`src/rtl/spectrum_pkg.sv`:
```
// -----------------------------------------------------------------------------
// spectrum_pkg
// Shared definitions for the spectrum display path: band geometry (also used
// by the display block), the frame scheduler state encoding and the peak
// decay helper.
// -----------------------------------------------------------------------------
package spectrum_pkg;

   localparam int NUM_BANDS = 8;
   localparam int MAG_W     = 12;

   typedef enum logic [1:0] {
      ST_COLLECT = 2'd0,
      ST_HOLD    = 2'd1,
      ST_UPDATE  = 2'd2,
      ST_PUBLISH = 2'd3
   } state_e;

   // Proportional decay of a held peak. When the proportional step rounds to
   // zero the peak still drops by one so a band always falls to zero.
   function automatic logic [MAG_W-1:0] peak_decay(input logic [MAG_W-1:0] peak,
                                                    input int              shift);
      logic [MAG_W-1:0] step;
      step = peak >> shift;
      if (step != '0) return peak - step;
      if (peak != '0) return peak - MAG_W'(1);
      return '0;
   endfunction

endpackage

```
`src/rtl/refresh_tick_gen.sv`:
```
// -----------------------------------------------------------------------------
// refresh_tick_gen
// Free-running divider producing a one-cycle refresh tick every REFRESH_DIV
// clock cycles. The counter runs 0..REFRESH_DIV-1 and the tick is high while
// it sits at the terminal count.
// Ports:
//   clk   - clock
//   rst_n - asynchronous active-low reset (counter to 0)
//   tick  - refresh tick, one cycle per period
// -----------------------------------------------------------------------------
module refresh_tick_gen #(
   parameter int REFRESH_DIV = 500000
) (
   input  logic clk,
   input  logic rst_n,
   output logic tick
);

   localparam int CNT_W = $clog2(REFRESH_DIV);

   logic [CNT_W-1:0] cnt_q;
   logic [CNT_W-1:0] cnt_d;

   assign tick = (cnt_q == CNT_W'(REFRESH_DIV - 1));

   always_comb begin
      cnt_d = tick ? '0 : cnt_q + CNT_W'(1);
   end

   always_ff @(posedge clk or negedge rst_n) begin
      if (!rst_n) cnt_q <= '0;
      else        cnt_q <= cnt_d;
   end

endmodule

```
`src/rtl/spectrum_frame_scheduler.sv`:
```
// -----------------------------------------------------------------------------
// spectrum_frame_scheduler
// Collects a frame of FFT bin magnitudes, max-reduces them into NUM_BANDS
// bands, and on each refresh tick applies peak-hold with decay (one band per
// cycle) before publishing the packed band peaks with a one-cycle pulse.
// Ports:
//   clk, rst_n           - clock, asynchronous active-low reset
//   bin_valid/bin_ready  - bin stream handshake (ready only while collecting)
//   bin_idx, bin_mag     - bin index (top bits select the band), magnitude
//   bin_last             - final bin of the frame
//   spectrum_data_packed - peak array, band i at [i*MAG_W +: MAG_W]
//   spectrum_valid       - one-cycle publish pulse
//   skip_count           - saturating count of refresh ticks that were dropped
// -----------------------------------------------------------------------------
module spectrum_frame_scheduler
   import spectrum_pkg::*;
#(
   parameter int BIN_W       = 6,
   parameter int DECAY_SHIFT = 3,
   parameter int REFRESH_DIV = 500000
) (
   input  logic                       clk,
   input  logic                       rst_n,
   input  logic                       bin_valid,
   output logic                       bin_ready,
   input  logic [BIN_W-1:0]           bin_idx,
   input  logic [MAG_W-1:0]           bin_mag,
   input  logic                       bin_last,
   output logic [NUM_BANDS*MAG_W-1:0] spectrum_data_packed,
   output logic                       spectrum_valid,
   output logic [7:0]                 skip_count
);

   localparam int BAND_W = $clog2(NUM_BANDS);

   state_e             state_q, state_d;
   logic [BAND_W-1:0]  b_q, b_d;
   logic [MAG_W-1:0]   acc_q  [NUM_BANDS];
   logic [MAG_W-1:0]   acc_d  [NUM_BANDS];
   logic [MAG_W-1:0]   peak_q [NUM_BANDS];
   logic [MAG_W-1:0]   peak_d [NUM_BANDS];
   logic               tick_pending_q, tick_pending_d;
   logic [7:0]         skip_count_q, skip_count_d;
   logic               spectrum_valid_q, spectrum_valid_d;

   logic               tick;
   logic               hs;
   logic               update_start;
   logic [BAND_W-1:0]  band_sel;
   logic [MAG_W-1:0]   dec;
   logic               unused_idx_bits;

   refresh_tick_gen #(
      .REFRESH_DIV(REFRESH_DIV)
   ) u_tick (
      .clk  (clk),
      .rst_n(rst_n),
      .tick (tick)
   );

   // Only the band-select bits of the index matter.
   assign band_sel        = bin_idx[BIN_W-1 -: BAND_W];
   assign unused_idx_bits = ^bin_idx[BIN_W-BAND_W-1:0];
   assign hs              = bin_valid & bin_ready;

   // State register
   always_ff @(posedge clk or negedge rst_n) begin
      if (!rst_n) state_q <= ST_COLLECT;
      else        state_q <= state_d;
   end

   // Next-state logic
   always_comb begin
      state_d = state_q;
      case (state_q)
         ST_COLLECT: if (hs && bin_last)                    state_d = ST_HOLD;
         ST_HOLD:    if (tick_pending_q)                    state_d = ST_UPDATE;
         ST_UPDATE:  if (b_q == BAND_W'(NUM_BANDS - 1))     state_d = ST_PUBLISH;
         ST_PUBLISH:                                        state_d = ST_COLLECT;
         default:                                           state_d = ST_COLLECT;
      endcase
   end

   // Output decode; the publish pulse is registered on entry to PUBLISH so it
   // lines up with the cycle the state register shows PUBLISH.
   always_comb begin
      bin_ready        = (state_q == ST_COLLECT);
      spectrum_valid_d = (state_d == ST_PUBLISH);
      update_start     = (state_q == ST_HOLD) && (state_d == ST_UPDATE);
   end

   // Datapath: band accumulation, per-band peak update, tick bookkeeping
   always_comb begin
      acc_d          = acc_q;
      peak_d         = peak_q;
      b_d            = b_q;
      dec            = '0;
      tick_pending_d = tick_pending_q;
      skip_count_d   = skip_count_q;

      if (state_q == ST_PUBLISH) begin
         for (int i = 0; i < NUM_BANDS; i++) acc_d[i] = '0;
      end else if (hs && (bin_mag > acc_q[band_sel])) begin
         acc_d[band_sel] = bin_mag;
      end

      if (state_q == ST_HOLD)        b_d = '0;
      else if (state_q == ST_UPDATE) b_d = b_q + BAND_W'(1);

      if (state_q == ST_UPDATE) begin
         dec          = peak_decay(peak_q[b_q], DECAY_SHIFT);
         peak_d[b_q]  = (acc_q[b_q] >= dec) ? acc_q[b_q] : dec;
      end

      // A tick coinciding with the consume leaves the flag set without a
      // skip: the consumed tick was the older one, the new one is kept.
      if (tick) begin
         if (tick_pending_q && !update_start && (skip_count_q != 8'hFF))
            skip_count_d = skip_count_q + 8'd1;
         tick_pending_d = 1'b1;
      end else if (update_start) begin
         tick_pending_d = 1'b0;
      end
   end

   always_ff @(posedge clk or negedge rst_n) begin
      if (!rst_n) begin
         for (int i = 0; i < NUM_BANDS; i++) begin
            acc_q[i]  <= '0;
            peak_q[i] <= '0;
         end
         b_q              <= '0;
         tick_pending_q   <= 1'b0;
         skip_count_q     <= '0;
         spectrum_valid_q <= 1'b0;
      end else begin
         acc_q            <= acc_d;
         peak_q           <= peak_d;
         b_q              <= b_d;
         tick_pending_q   <= tick_pending_d;
         skip_count_q     <= skip_count_d;
         spectrum_valid_q <= spectrum_valid_d;
      end
   end

   always_comb begin
      spectrum_data_packed = '0;
      for (int i = 0; i < NUM_BANDS; i++)
         spectrum_data_packed[i*MAG_W +: MAG_W] = peak_q[i];
   end

   assign spectrum_valid = spectrum_valid_q;
   assign skip_count     = skip_count_q;

endmodule
```
`config.mk`:
```
export PLATFORM = asap7
export DESIGN_NAME = spectrum_frame_scheduler
export DESIGN_NICKNAME = d
export VERILOG_FILES = /design/src/rtl/spectrum_pkg.sv /design/src/rtl/refresh_tick_gen.sv /design/src/rtl/spectrum_frame_scheduler.sv
export SDC_FILE = /design/constraint.sdc
export NUM_CORES = 1
export LEC_CHECK = 0
export BUFFER_PORTS_ARGS = -buffer_cell BUFx2_ASAP7_75t_R
export CAP_MARGIN = 20
export CORE_MARGIN = 2
export CORE_UTILIZATION = 40
export CORNER = TC
export CTS_CLUSTER_DIAMETER = 5
export CTS_CLUSTER_SIZE = 12
export DETAILED_ROUTE_END_ITERATION = 6
export GPL_TIMING_DRIVEN = 0
export HOLD_SLACK_MARGIN = 3.0
export PLACE_DENSITY = 0.69
export SETUP_SLACK_MARGIN = 5.0
export SYNTH_ARGS = -nofsm -noshare
export SYNTH_HDL_FRONTEND = slang
export SYNTH_SLANG_ARGS = --single-unit
```
`constraint.sdc`:
```
# times in ps, capacitances in fF
create_clock -name clk -period 680 [get_ports clk]
set_clock_uncertainty 15 [all_clocks]
set_input_delay 34 -clock clk [delete_from_list [all_inputs] [get_ports clk]]
set_output_delay 34 -clock clk [all_outputs]
set_load 2 [all_outputs]
```
==> results of run 1 <==
[Yosys cell counts (all sizes together) (14+ instances only)]
library cell | instances | share of area (%)
AND2 | 113 | 4.9
AND3 | 27 | 1.1
AND4 | 15 | 0.74
AO21 | 152 | 6.5
AO22 | 14 | 0.90
AOI21 | 17 | 0.95
BUF | 106 | 4.2
DFFASRHQN | 226 | 41
INV | 159 | 3.4
NAND2 | 154 | 6.5
NOR2 | 19 | 0.80
OA21 | 87 | 4.3
OA211 | 131 | 7.3
OA22 | 41 | 2.9
OA222 | 16 | 1.3
OAI21 | 18 | 1.0
OR2 | 32 | 1.3
OR3 | 35 | 1.5
OR4 | 15 | 0.74
XNOR2 | 35 | 2.7
[power by group]
group / total [mW] / leakage, nW / switching [mW] / internal (mW)
clock network: 0.710 / 25.8 / 0.230 / 0.480
logic: 0.453 / 174 / 0.198 / 0.255
registers: 0.485 / 35.3 / 0.0844 / 0.401
[layout make-up]
cell class	count	area, um^2	area share [%]
Timing Repair Buffer	187	15.7	6.13
Multi-Input combinational cell	1000	107	41.7
Tie cell	226	9.89	3.85
Clock buffer	60	15.3	5.97
Clock inverter	16	1.88	0.732
Sequential cell	226	85.7	33.4
Inverter	159	7.04	2.74
Buffer	106	9.37	3.65
Tap cell	166	4.84	1.88
[logic make-up (layout without fill, tap and decap cells)]
| family | count (synthesis) | after routing | synth area share (%) |
|---|---|---|---|
| buffers and inverters | 265 | 528 | 7.55 |
| adders and majority gates | 14 | 14 | 0.919 |
| AOI/OAI and AO/OA | 518 | 519 | 28.4 |
| other | 1 | 226 | 0.0210 |
| and+or+nand+nor | 422 | 422 | 18.4 |
| DFF | 226 | 226 | 41.2 |
| xor gates and xnor gates | 45 | 45 | 3.50 |
[layer usage]
metal / global-route usage, % / up-vias
M1: - / 5893
M2: 24.1 / 9731
M3: 20.9 / 1676
M4: 3.57 / 196
M5: 2.44 / 2
M6: 0 / 2
M7: 0.0925 / -
[repair_timing]
action / CTS / global route
setup buffers: 17 / 14
hold buffers: 35 / 0
endpoints found under the setup margin: 88 / 88
gates cloned: 3 / 1
pin swaps: 29 / 28
endpoints found under the hold margin: 174 / 0
[how the worst min path moves through the flow]
stage                                         start                        end  slack (ps)  cells past startpoint
final                                    bin_mag[7]       acc_q[7]$_DFFE_PN0P_           5                      4
after global routing                     bin_mag[7]       acc_q[7]$_DFFE_PN0P_           4                      4
after CTS                                bin_mag[7]       acc_q[7]$_DFFE_PN0P_           4                      4
after detailed placement  u_tick.cnt_q[0]$_DFF_PN0_  u_tick.cnt_q[0]$_DFF_PN0_          42                      0
after global placement    u_tick.cnt_q[0]$_DFF_PN0_  u_tick.cnt_q[0]$_DFF_PN0_          42                      0
after floorplan                               rst_n       acc_q[0]$_DFFE_PN0P_          -2                      0
[stage by stage]
stage,std cells,setup TNS (ps),setup WS (ps)
finish,2146,-1277,-20.5
global route,2146,-2709,-36.0
CTS,2131,-1323,-23.8
detailed placement,2000,-5112,-73.8
global placement,1997,-5123,-74.6
floorplan,1716,0,5.15
[registers in the layout, summed over array words and instances (netlist names)]
signal,count
acc_q,96
spectrum_data_packed,96
u_tick.cnt_q,19
skip_count,8
b_q,3
state_q,2
spectrum_valid,1
tick_pending_q,1
[worst register-to-register path, stage delays in order (launching register included)]
cell	delay [ps]
DFFASRHQNx1	59
BUFx6f	25
BUFx12f	20
BUFx12f	20
BUFx12f	19
AND2x4	23
AO21x1	25
AOI221x1	21
AND2x2	28
AND2x4	22
INVx3	7
FAx1	29
XNOR2x2	44
XNOR2x2	26
AO21x1	21
BUFx3	28
XNOR2x1	31
AO221x1	31
AO21x1	21
AO22x2	32
BUFx3	29
OA211x2	36
AOI21x1	38
AO21x2	35
==> flow_metrics.env, run 1 <==
export IMPL_cp_data_required_time_ps=743
export IMPL_path_class="reg -> reg"
export IMPL_synth_warning_count=1
export IMPL_fmax_ghz=1.43
export IMPL_worst_setup_path_start_kind="flop"
export IMPL_cts_buffers=41
export IMPL_tritoncts="built"
export IMPL_insertion_delay_ps=98
export IMPL_ioPinCount=128
export IMPL_slowest_delay_ps=59
export IMPL_status="finished with violations"
export IMPL_dp_hpwl_um=4530
export IMPL_synthDistinctLibCells=49
export IMPL_gp_congestion=0.611
export IMPL_grt_usage_pct=10.5
export IMPL_violations="setup timing"
export IMPL_vias=17500
export IMPL_grt_pass1_wl_um=9400
export IMPL_p_total_mw=1.65
export IMPL_clk_path_buf_depth=3
export IMPL_grt_max_degree=79
export IMPL_die_h_um=26.8
export IMPL_grt_pass1_vias=15149
export IMPL_dieArea_um2=718
export IMPL_wl_m3_um=3100
export IMPL_worst_slack_ps=-20.5
export IMPL_clkTransAtPathRegs_ps=11
export IMPL_async_reset_ff_share_pct=100
export IMPL_peakVddDrop_uv=2430
export IMPL_m2_length_um=2180
export IMPL_synth_seq_cells=226
export IMPL_yosysSeqAreaShare_pct=41.2
export IMPL_startpoint="b_q[1]$_DFFE_PN0P_"
export IMPL_r2r_end="spectrum_data_packed[79]$_DFFE_PN0P_"
export IMPL_wl_m4_um=992
export IMPL_reg2reg_from="b_q[1]$_DFFE_PN0P_"
export IMPL_critPathArrivalTime_ps=763
export IMPL_overflow=0
export IMPL_cts_root_buf="BUFx8"
export IMPL_drive_above_1_share_pct=44.4
export IMPL_ys_flop_type="DFFASRHQNx1"
export IMPL_dr_pass1_iters=6
export IMPL_start_util_pct=40.8
export IMPL_drv_slew=0
export IMPL_finalHoldViolations=0
export IMPL_h_tree_depth=2
export IMPL_fin_area_um2=257
export IMPL_nFillCells=2616
export IMPL_layout_common_cells="BUFx2, DFFASRHQNx1, TIEHIx1"
export IMPL_post_drt_wl_per_cell_um=3.03
export IMPL_clkSinkCount=226
export IMPL_drv_cap=0
export IMPL_slew_headroom_pct=48.9
export IMPL_cpLargestDelayFamily="compound AO/OA/AOI/OAI gates"
export IMPL_fin_util_pct=50.4
export IMPL_crit_path_end="spectrum_data_packed[79]$_DFFE_PN0P_"
export IMPL_slowest_stage="DFFASRHQNx1"
export IMPL_num_nets_final=1970
export IMPL_tightest_slew_ps=164
export IMPL_rsz0062_at_grt="true"
export IMPL_period_minus_slack_ps=701
export IMPL_via_per_inst=8.15
export IMPL_numPortBuffers=115
export IMPL_die_w_um=26.8
export IMPL_p_leak_nw=235
export IMPL_drt_total_wl_um=6510
export IMPL_cp_num_buf_inv=7
export IMPL_synth_area_per_cell_um2=0.139
export IMPL_hold_path_class="in -> reg"
export IMPL_highest_layer="M7"
export IMPL_mostFrequentLayoutCell="BUFx2"
export IMPL_crit_cells=23
export IMPL_core_area_um2=509
export IMPL_synthCells=1491
export IMPL_end_kind="flop"
export IMPL_final_antenna_net_count=0
export IMPL_drc=0
export IMPL_setup_viol=87
export IMPL_dpl_cell_area_um2=232
export IMPL_cp_max_fo=10
export IMPL_whs_ps=4.58
export IMPL_synthesis_area_um2=208
export IMPL_r2r_cells=23
export IMPL_drt_first_iter_violations=398
export IMPL_n_antenna_cell=0
export IMPL_reg2reg_slack_ps=-21
export IMPL_crit_path_cell_trace="BUFx6f > BUFx12f > BUFx12f > BUFx12f > AND2x4 > AO21x1 > AOI221x1 > AND2x2 > AND2x4 > INVx3 > FAx1 > XNOR2x2 > XNOR2x2 > AO21x1 > BUFx3 > XNOR2x1 > AO221x1 > AO21x1 > AO22x2 > BUFx3 > OA211x2 > AOI21x1 > AO21x2"
export IMPL_syn2layout_area_growth_pct=23.5
export IMPL_power_density_mw_per_mm2=6420
export IMPL_finalCritPeriodShare_pct=103
export IMPL_rows=83
(Power assumes the default switching activity.)
==> run 2, diff against run 1 <==
--- a/config.mk
+++ b/config.mk
@@ -5,6 +5,7 @@
 export SDC_FILE = /design/constraint.sdc
 export NUM_CORES = 1
 export LEC_CHECK = 0
+export ABC_AREA = 1
 export BUFFER_PORTS_ARGS = -buffer_cell BUFx2_ASAP7_75t_R
 export CAP_MARGIN = 20
 export CORE_MARGIN = 2
@@ -15,7 +16,7 @@
 export DETAILED_ROUTE_END_ITERATION = 6
 export GPL_TIMING_DRIVEN = 0
 export HOLD_SLACK_MARGIN = 3.0
-export PLACE_DENSITY = 0.69
+export PLACE_DENSITY = 0.67
 export SETUP_SLACK_MARGIN = 5.0
 export SYNTH_ARGS = -nofsm -noshare
 export SYNTH_HDL_FRONTEND = slang
==> constraint.sdc (replaced) <==
# times in ps, capacitances in fF
create_clock -name clk -period 660 [get_ports clk]
set_clock_uncertainty 15 [all_clocks]
set_input_delay 33 -clock clk [delete_from_list [all_inputs] [get_ports clk]]
set_output_delay 33 -clock clk [all_outputs]
set_load 2 [all_outputs]
==> run 2 against run 1 <==
- the flow now finishes without violations
- sequential power is 19% lower
- final cell count is 22% higher
- clock power increased by 3%
- global-route usage decreased by 0.67 points
- area after synthesis grew 18%
- die area up 15%
- sequential cell count unchanged
- utilization decreased by 1.5 points
- sequential share of layout area down 4.5 points
==> flow_metrics.env, run 2 <==
export IMPL_drive_above_1_share_pct=22.8
export IMPL_drv_cap=0
export IMPL_rows=91
export IMPL_async_reset_ff_share_pct=100
export IMPL_yosysSeqAreaShare_pct=35.0
export IMPL_power_density_mw_per_mm2=5160
export IMPL_finalCritPeriodShare_pct=98.2
export IMPL_status="complete, no violations"
export IMPL_synth_most_common_cell="INVx1"
export IMPL_synth_warning_count=1
export IMPL_layout_common_cells="INVx1, NOR2x1, NAND2x1"
export IMPL_num_nets_final=2424
export IMPL_post_synth_top_area_fraction_pct=35.0
export IMPL_clkTransAtPathRegs_ps=11
export IMPL_fin_area_um2=297
export IMPL_end_kind="flop"
export IMPL_final_antenna_net_count=0
export IMPL_dpl_cell_area_um2=270
export IMPL_cp_data_required_time_ps=711
export IMPL_post_drt_wl_per_cell_um=2.66
export IMPL_h_tree_depth=2
export IMPL_cts_root_buf="BUFx8"
export IMPL_path_class="reg -> reg"
export IMPL_gp_congestion=0.600
export IMPL_wl_m3_um=3440
export IMPL_synthDistinctLibCells=38
export IMPL_dp_hpwl_um=5190
export IMPL_internal_power_mw=0.974
export IMPL_critPathArrivalTime_ps=699
export IMPL_period_minus_slack_ps=648
export IMPL_fmax_ghz=1.54
export IMPL_p_seq_share_pct=25.5
export IMPL_swShare_pct=36.3
export IMPL_peakVddDrop_uv=3290
export IMPL_hold_path_class="in -> async"
export IMPL_dieArea_um2=826
export IMPL_clk_path_buf_depth=3
export IMPL_synth_seq_cells=226
export IMPL_m2_length_um=2430
export IMPL_synth_top_area_cell="DFFASRHQNx1"
export IMPL_seq_area_um2=85.7
export IMPL_drt_first_iter_violations=380
export IMPL_p_leak_nw=267
export IMPL_grt_usage_pct=9.78
export IMPL_drv_slew=0
export IMPL_drt_total_wl_um=6970
export IMPL_setup_viol=0
export IMPL_p_comb_share_pct=26.9
export IMPL_dr_pass1_iters=4
export IMPL_mostFrequentLayoutCell="INVx1"
export IMPL_syn2layout_area_growth_pct=21.3
export IMPL_n_antenna_cell=0
export IMPL_synth_area_leaders="DFFASRHQNx1, OAI21x1, NOR2x1, AOI21x1, NAND2x1"
export IMPL_grt_pass1_wl_um=10100
export IMPL_synthTopCellsByCount="INVx1, NOR2x1, NAND2x1, DFFASRHQNx1, OAI21x1"
export IMPL_pwr_share_clk_pct=47.5
export IMPL_overflow=0
export IMPL_drc=0
export IMPL_clkSinkCount=226
export IMPL_tritoncts="built"
export IMPL_ioPinCount=128
export IMPL_fin_setup_tns_ps=0
export IMPL_wl_m4_um=847
export IMPL_numPortBuffers=124
export IMPL_tightest_slew_ps=208
export IMPL_die_h_um=28.7
export IMPL_grt_pass1_vias=17015
export IMPL_multi_input_area_um2=137
export IMPL_core_area_um2=606
export IMPL_grt_max_degree=74
export IMPL_cp_max_fo=10
export IMPL_finalHoldViolations=0
export IMPL_fin_util_pct=48.9
export IMPL_vias=19454
export IMPL_p_sw_mw=0.556
export IMPL_die_w_um=28.7
export IMPL_nFillCells=3069
export IMPL_worst_setup_path_start_kind="flop"
export IMPL_synthCells=1927
export IMPL_ys_flop_type="DFFASRHQNx1"
export IMPL_synthesis_area_um2=245
export IMPL_slew_headroom_pct=35.2
export IMPL_insertion_delay_ps=95
export IMPL_rsz0062_at_grt="true"
export IMPL_start_util_pct=40.4
export IMPL_cts_buffers=42
export IMPL_via_per_inst=7.44
export IMPL_p_total_mw=1.53
export IMPL_synth_area_per_cell_um2=0.127
==> run 2: changes by cell type after synthesis, moves of 107 or more <==
cell	change
INVx1	+177
NOR2x1	+247
OAI21x1	+190
NAND2x1	+107
AO21x1	-113
AOI21x1	+181
OA211x2	-127
==> run 2: path summary, 6_finish.rpt <==
| path | from | endpoint | slack (ps) | cells after the start |
|---|---|---|---|---|
| setup / recovery | b_q[0]$_DFFE_PN0P_ | spectrum_data_packed[28]$_DFFE_PN0P_ | 12 | 24 |
| hold reg to reg | acc_q[11]$_DFFE_PN0P_ | acc_q[11]$_DFFE_PN0P_ | 41 | 1 |
| setup reg to reg | b_q[0]$_DFFE_PN0P_ | spectrum_data_packed[28]$_DFFE_PN0P_ | 12 | 24 |
| min in group clk | bin_mag[1] | acc_q[1]$_DFFE_PN0P_ | 11 | 5 |
| max in group asynchronous | rst_n | acc_q[8]$_DFFE_PN0P_ | 362 | 8 |
| hold / removal | rst_n | spectrum_data_packed[90]$_DFFE_PN0P_ | 6 | 5 |
==> run 2: per-stage QoR <==
stage	hold WS [ps]	cells	setup WS [ps]
global placement	39.7	2458	-29.3
global route	4.25	2615	-11.6
detailed placement	18.3	2461	-33.5
floorplan	-3.16	2152	34.0
CTS	3.38	2562	5.15
finish	5.89	2615	12.1
==> run 2: cell type report <==
| cell class | instances | area share [%] |
|---|---|---|
| repair buffers | 205 | 5.79 |
| clock inverters | 15 | 0.560 |
| flip-flops and latches | 226 | 28.9 |
| multi-input cells | 1263 | 46.1 |
| tie cells | 226 | 3.33 |
| well taps | 182 | 1.79 |
| clock buffers | 61 | 5.22 |
| inverters | 341 | 5.07 |
| plain buffers | 96 | 3.28 |
==> run 2: per-layer routing <==
layer | up-vias | part of all wire (%) | global-route usage [%]
M6 | 0 | 0 | 0
M4 | 193 | 12 | 2.62
M1 | 6878 | - | -
M2 | 11028 | 35 | 22.3
M7 | - | 0 | 0
M3 | 1353 | 49 | 20.2
M5 | 2 | 3.5 | 2.43
==> run 2: critical path, cell delays in order, from the launching register on <==
cell and delay [ps]:
DFFASRHQNx1 76, BUFx12 40, BUFx4f 30, NAND2x1 21, AOI21x1 14, OAI21x1 22
NAND2x2 21, NAND2x2 21, FAx1 25, INVx1 24, BUFx3 24, NAND3x1 12
AOI21x1 19, BUFx3 23, OAI21x1 14, AOI21x1 17, NOR2x1 16, NAND2x1 21
NOR3x1 20, NOR2x1 16, OAI21x1 20, BUFx12 35, NAND2x2 17, NAND2x2 23
AOI21x1 20
==> run 2: logic make-up (layout without fill, tap and decap cells) <==
kind of cell               after synthesis  count (layout)  share of synthesized area, %
other                                    1             226                        0.0179
xor gates and xnor gates                33              33                          2.16
DFF                                    226             226                          35.0
and+or+nand+nor                        667             667                          25.3
adders and majority gates                1               1                        0.0834
buffers and inverters                  437             718                          9.94
AOI/OAI and AO/OA                      562             562                          27.5
==> run 2: timing repair <==
action / 4_1_cts / 5_1_grt
setup buffers: 8 / 50
hold buffers: 17 / 0
gates resized for setup: 5 / 45
cloned: 0 / 3
endpoints found under the setup margin: 88 / 88
pin swaps: 6 / 46
hold endpoints to repair: 144 / 0
==> run 2: power by group through the flow <==
stage | registers (mW) | logic [mW] | clock network [mW]
2_1_floorplan | 0.387 | 0.339 | 0
3_3_place_gp | 0.394 | 0.399 | 0
3_5_place_dp | 0.394 | 0.406 | 0
4_1_cts | 0.390 | 0.409 | 0.731
5_1_grt | 0.394 | 0.432 | 0.751
6_report | 0.391 | 0.413 | 0.728
==> run 3, diff against run 2 <==
--- a/config.mk
+++ b/config.mk
@@ -6,17 +6,16 @@
 export NUM_CORES = 1
 export LEC_CHECK = 0
 export ABC_AREA = 1
-export BUFFER_PORTS_ARGS = -buffer_cell BUFx2_ASAP7_75t_R
 export CAP_MARGIN = 20
 export CORE_MARGIN = 2
 export CORE_UTILIZATION = 40
 export CORNER = TC
 export CTS_CLUSTER_DIAMETER = 5
-export CTS_CLUSTER_SIZE = 12
+export CTS_CLUSTER_SIZE = 40
 export DETAILED_ROUTE_END_ITERATION = 6
-export GPL_TIMING_DRIVEN = 0
+export DONT_BUFFER_PORTS = 1
 export HOLD_SLACK_MARGIN = 3.0
-export PLACE_DENSITY = 0.67
+export PLACE_DENSITY = 0.65
 export SETUP_SLACK_MARGIN = 5.0
 export SYNTH_ARGS = -nofsm -noshare
 export SYNTH_HDL_FRONTEND = slang
==> run 3 against run 2 <==
- maximum frequency up 2.4%
- sequential power is essentially flat
- combinational power shrank 3%
- sequential cell count unchanged
- global-route usage fell by 1.1 points
- non-clock buffer count shrank 161
- setup slack better by 15 ps
- wire length fell by 13%
- total power grew 3.7%
- largest cell class unchanged
- via count is 8.0% lower
==> flow_metrics.env, run 3 (synthesis results as in run 2) <==
export IMPL_finalHoldViolations=0
export IMPL_nFillCells=3013
export IMPL_slowest_stage="DFFASRHQNx1"
export IMPL_grt_usage_pct=8.68
export IMPL_cp_data_required_time_ps=711
export IMPL_r2r_cells=22
export IMPL_drv_cap=0
export IMPL_status="complete, no violations"
export IMPL_rsz0062_at_grt="false"
export IMPL_grt_max_degree=123
export IMPL_insertion_delay_ps=99
export IMPL_setup_viol=0
export IMPL_syn2layout_area_growth_pct=16.6
export IMPL_slowest_delay_ps=68
export IMPL_clkTransAtPathRegs_ps=11
export IMPL_worst_setup_path_start_kind="flop"
export IMPL_finalCritPeriodShare_pct=95.9
export IMPL_path_common_cell="OAI21x1"
export IMPL_grt_pass1_wl_um=9070
export IMPL_gp_congestion=0.595
export IMPL_wl_m4_um=741
export IMPL_wl_m3_um=2980
export IMPL_tightest_slew_ps=279
export IMPL_slew_headroom_pct=12.8
export IMPL_cp_num_buf_inv=5
export IMPL_die_w_um=28.7
export IMPL_dp_hpwl_um=4440
export IMPL_final_antenna_net_count=0
export IMPL_drt_first_iter_violations=347
export IMPL_path_class="reg -> reg"
export IMPL_fin_setup_tns_ps=0
export IMPL_fmax_ghz=1.58
export IMPL_period_minus_slack_ps=633
export IMPL_cts_buffers=44
export IMPL_peakVddDrop_uv=2230
export IMPL_crit_cells=22
export IMPL_via_per_inst=7.27
export IMPL_n_antenna_cell=0
export IMPL_post_drt_wl_per_cell_um=2.48
export IMPL_startpoint="b_q[0]$_DFFE_PN0P_"
export IMPL_end_kind="flop"
export IMPL_clkSinkCount=226
export IMPL_power_density_mw_per_mm2=5560
export IMPL_overflow=0
export IMPL_drc=0
export IMPL_ioPinCount=128
export IMPL_m2_length_um=2130
export IMPL_grt_pass1_vias=15968
export IMPL_drv_slew=0
export IMPL_rows=91
export IMPL_vias=17892
export IMPL_drt_total_wl_um=6090
export IMPL_p_leak_nw=241
export IMPL_tritoncts="built"
export IMPL_reg2reg_from="b_q[0]$_DFFE_PN0P_"
export IMPL_crit_path_cell_trace="BUFx6f > BUFx12f > NOR2x2 > INVx1 > AOI21x1 > OAI21x1 > NAND2x2 > NOR2x1 > NOR2x1 > AND2x4 > NAND2x1 > OAI21x1 > BUFx3 > OAI21x1 > XOR2x2 > OAI21x1 > OAI21x1 > AOI21x1 > BUFx6f > NAND2x1 > NAND2x2 > AOI21x1"
export IMPL_core_area_um2=606
export IMPL_hold_path_class="in -> async"
export IMPL_layout_common_cells="INVx1, NAND2x1, NOR2x1"
export IMPL_cts_root_buf="BUFx8"
export IMPL_whs_ps=4.22
export IMPL_dieArea_um2=826
export IMPL_drive_above_1_share_pct=16.9
export IMPL_start_util_pct=40.4
export IMPL_mostFrequentLayoutCell="INVx1"
export IMPL_dr_pass1_iters=4
export IMPL_cp_max_fo=33
export IMPL_numPortBuffers=0
export IMPL_critPathArrivalTime_ps=684
export IMPL_h_tree_depth=2
export IMPL_cpLargestDelayFamily="simple AND/OR/NAND/NOR gates"
export IMPL_die_h_um=28.7
export IMPL_num_nets_final=2265
export IMPL_clk_path_buf_depth=3
run 3: cell types whose count changed in the layout (fill, tap and decap cells not counted), moves of 5 or more:
cell and change:
BUFx12f -6, BUFx2 -165, BUFx3 +18, BUFx4f -8
NAND2x1 +7, NAND2x2 -7, NOR2x1 +5, NOR2x2 -5
run 3: repair_timing:
| action | in CTS | in global routing |
|---|---|---|
| setup endpoints to repair | 0 | 88 |
| setup buffers | 0 | 27 |
| hold buffers | 46 | 0 |
| hold endpoints to repair | 219 | 0 |
run 3: power breakdown:
part	total [mW]	switching [mW]	internal [mW]
Combinational	0.401	0.268	0.133
Clock	0.798	0.266	0.532
Sequential	0.389	0.0445	0.344
Total	1.59	0.578	1.01
run 3: worst register-to-register path: cells and delay by family (launching register included):
family	cells	stage delay, ps
AO/OA/AOI/OAI	8	142
XOR/XNOR	1	43
buffers and inverters	5	118
flip-flops	1	68
AND/OR/NAND/NOR	8	218
run 3: metal layers:
layer / GRT usage [%] / up-vias
M2: 19.1 / 10049
M4: 3.13 / 166
M5: 2.32 / 2
M1: - / 6565
M3: 17.8 / 1110
M6: 0 / 0
M7: 0 / -
run 3: final timing paths:
| check | slack, ps | to |
|---|---|---|
| setup / recovery | 27 | spectrum_data_packed[79]$_DFFE_PN0P_ |
| hold / removal | 4 | acc_q[86]$_DFFE_PN0P_ |
| setup reg to reg | 27 | spectrum_data_packed[79]$_DFFE_PN0P_ |
| hold reg to reg | 41 | acc_q[57]$_DFFE_PN0P_ |
| max in group asynchronous | 520 | spectrum_data_packed[84]$_DFFE_PN0P_ |
| min in group clk | 12 | acc_q[62]$_DFFE_PN0P_ |
run 3: layout make-up:
type,count,area (um^2),share of cell area [%]
inverters,341,15.0,5.27
tie cells,226,9.89,3.46
well taps,182,5.31,1.86
clock buffers,59,16.1,5.62
clock inverters,23,4.11,1.44
multi-input cells,1263,136,47.6
flip-flops and latches,226,85.7,30.0
repair buffers,140,13.4,4.70
run 3: per-stage QoR:
stage | total power, mW | setup WS [ps] | util, % | std cells | area, um^2
floorplan | 0.726 | 34.0 | - | 2152 | 255
global placement | 0.776 | 12.5 | 42.5 | 2304 | 258
detailed placement | 0.783 | 8.99 | 42.5 | 2304 | 258
CTS | 1.59 | 6.17 | 46.4 | 2432 | 281
global route | 1.64 | 5.76 | 47.1 | 2460 | 285
finish | 1.59 | 27.1 | 47.1 | 2460 | 285
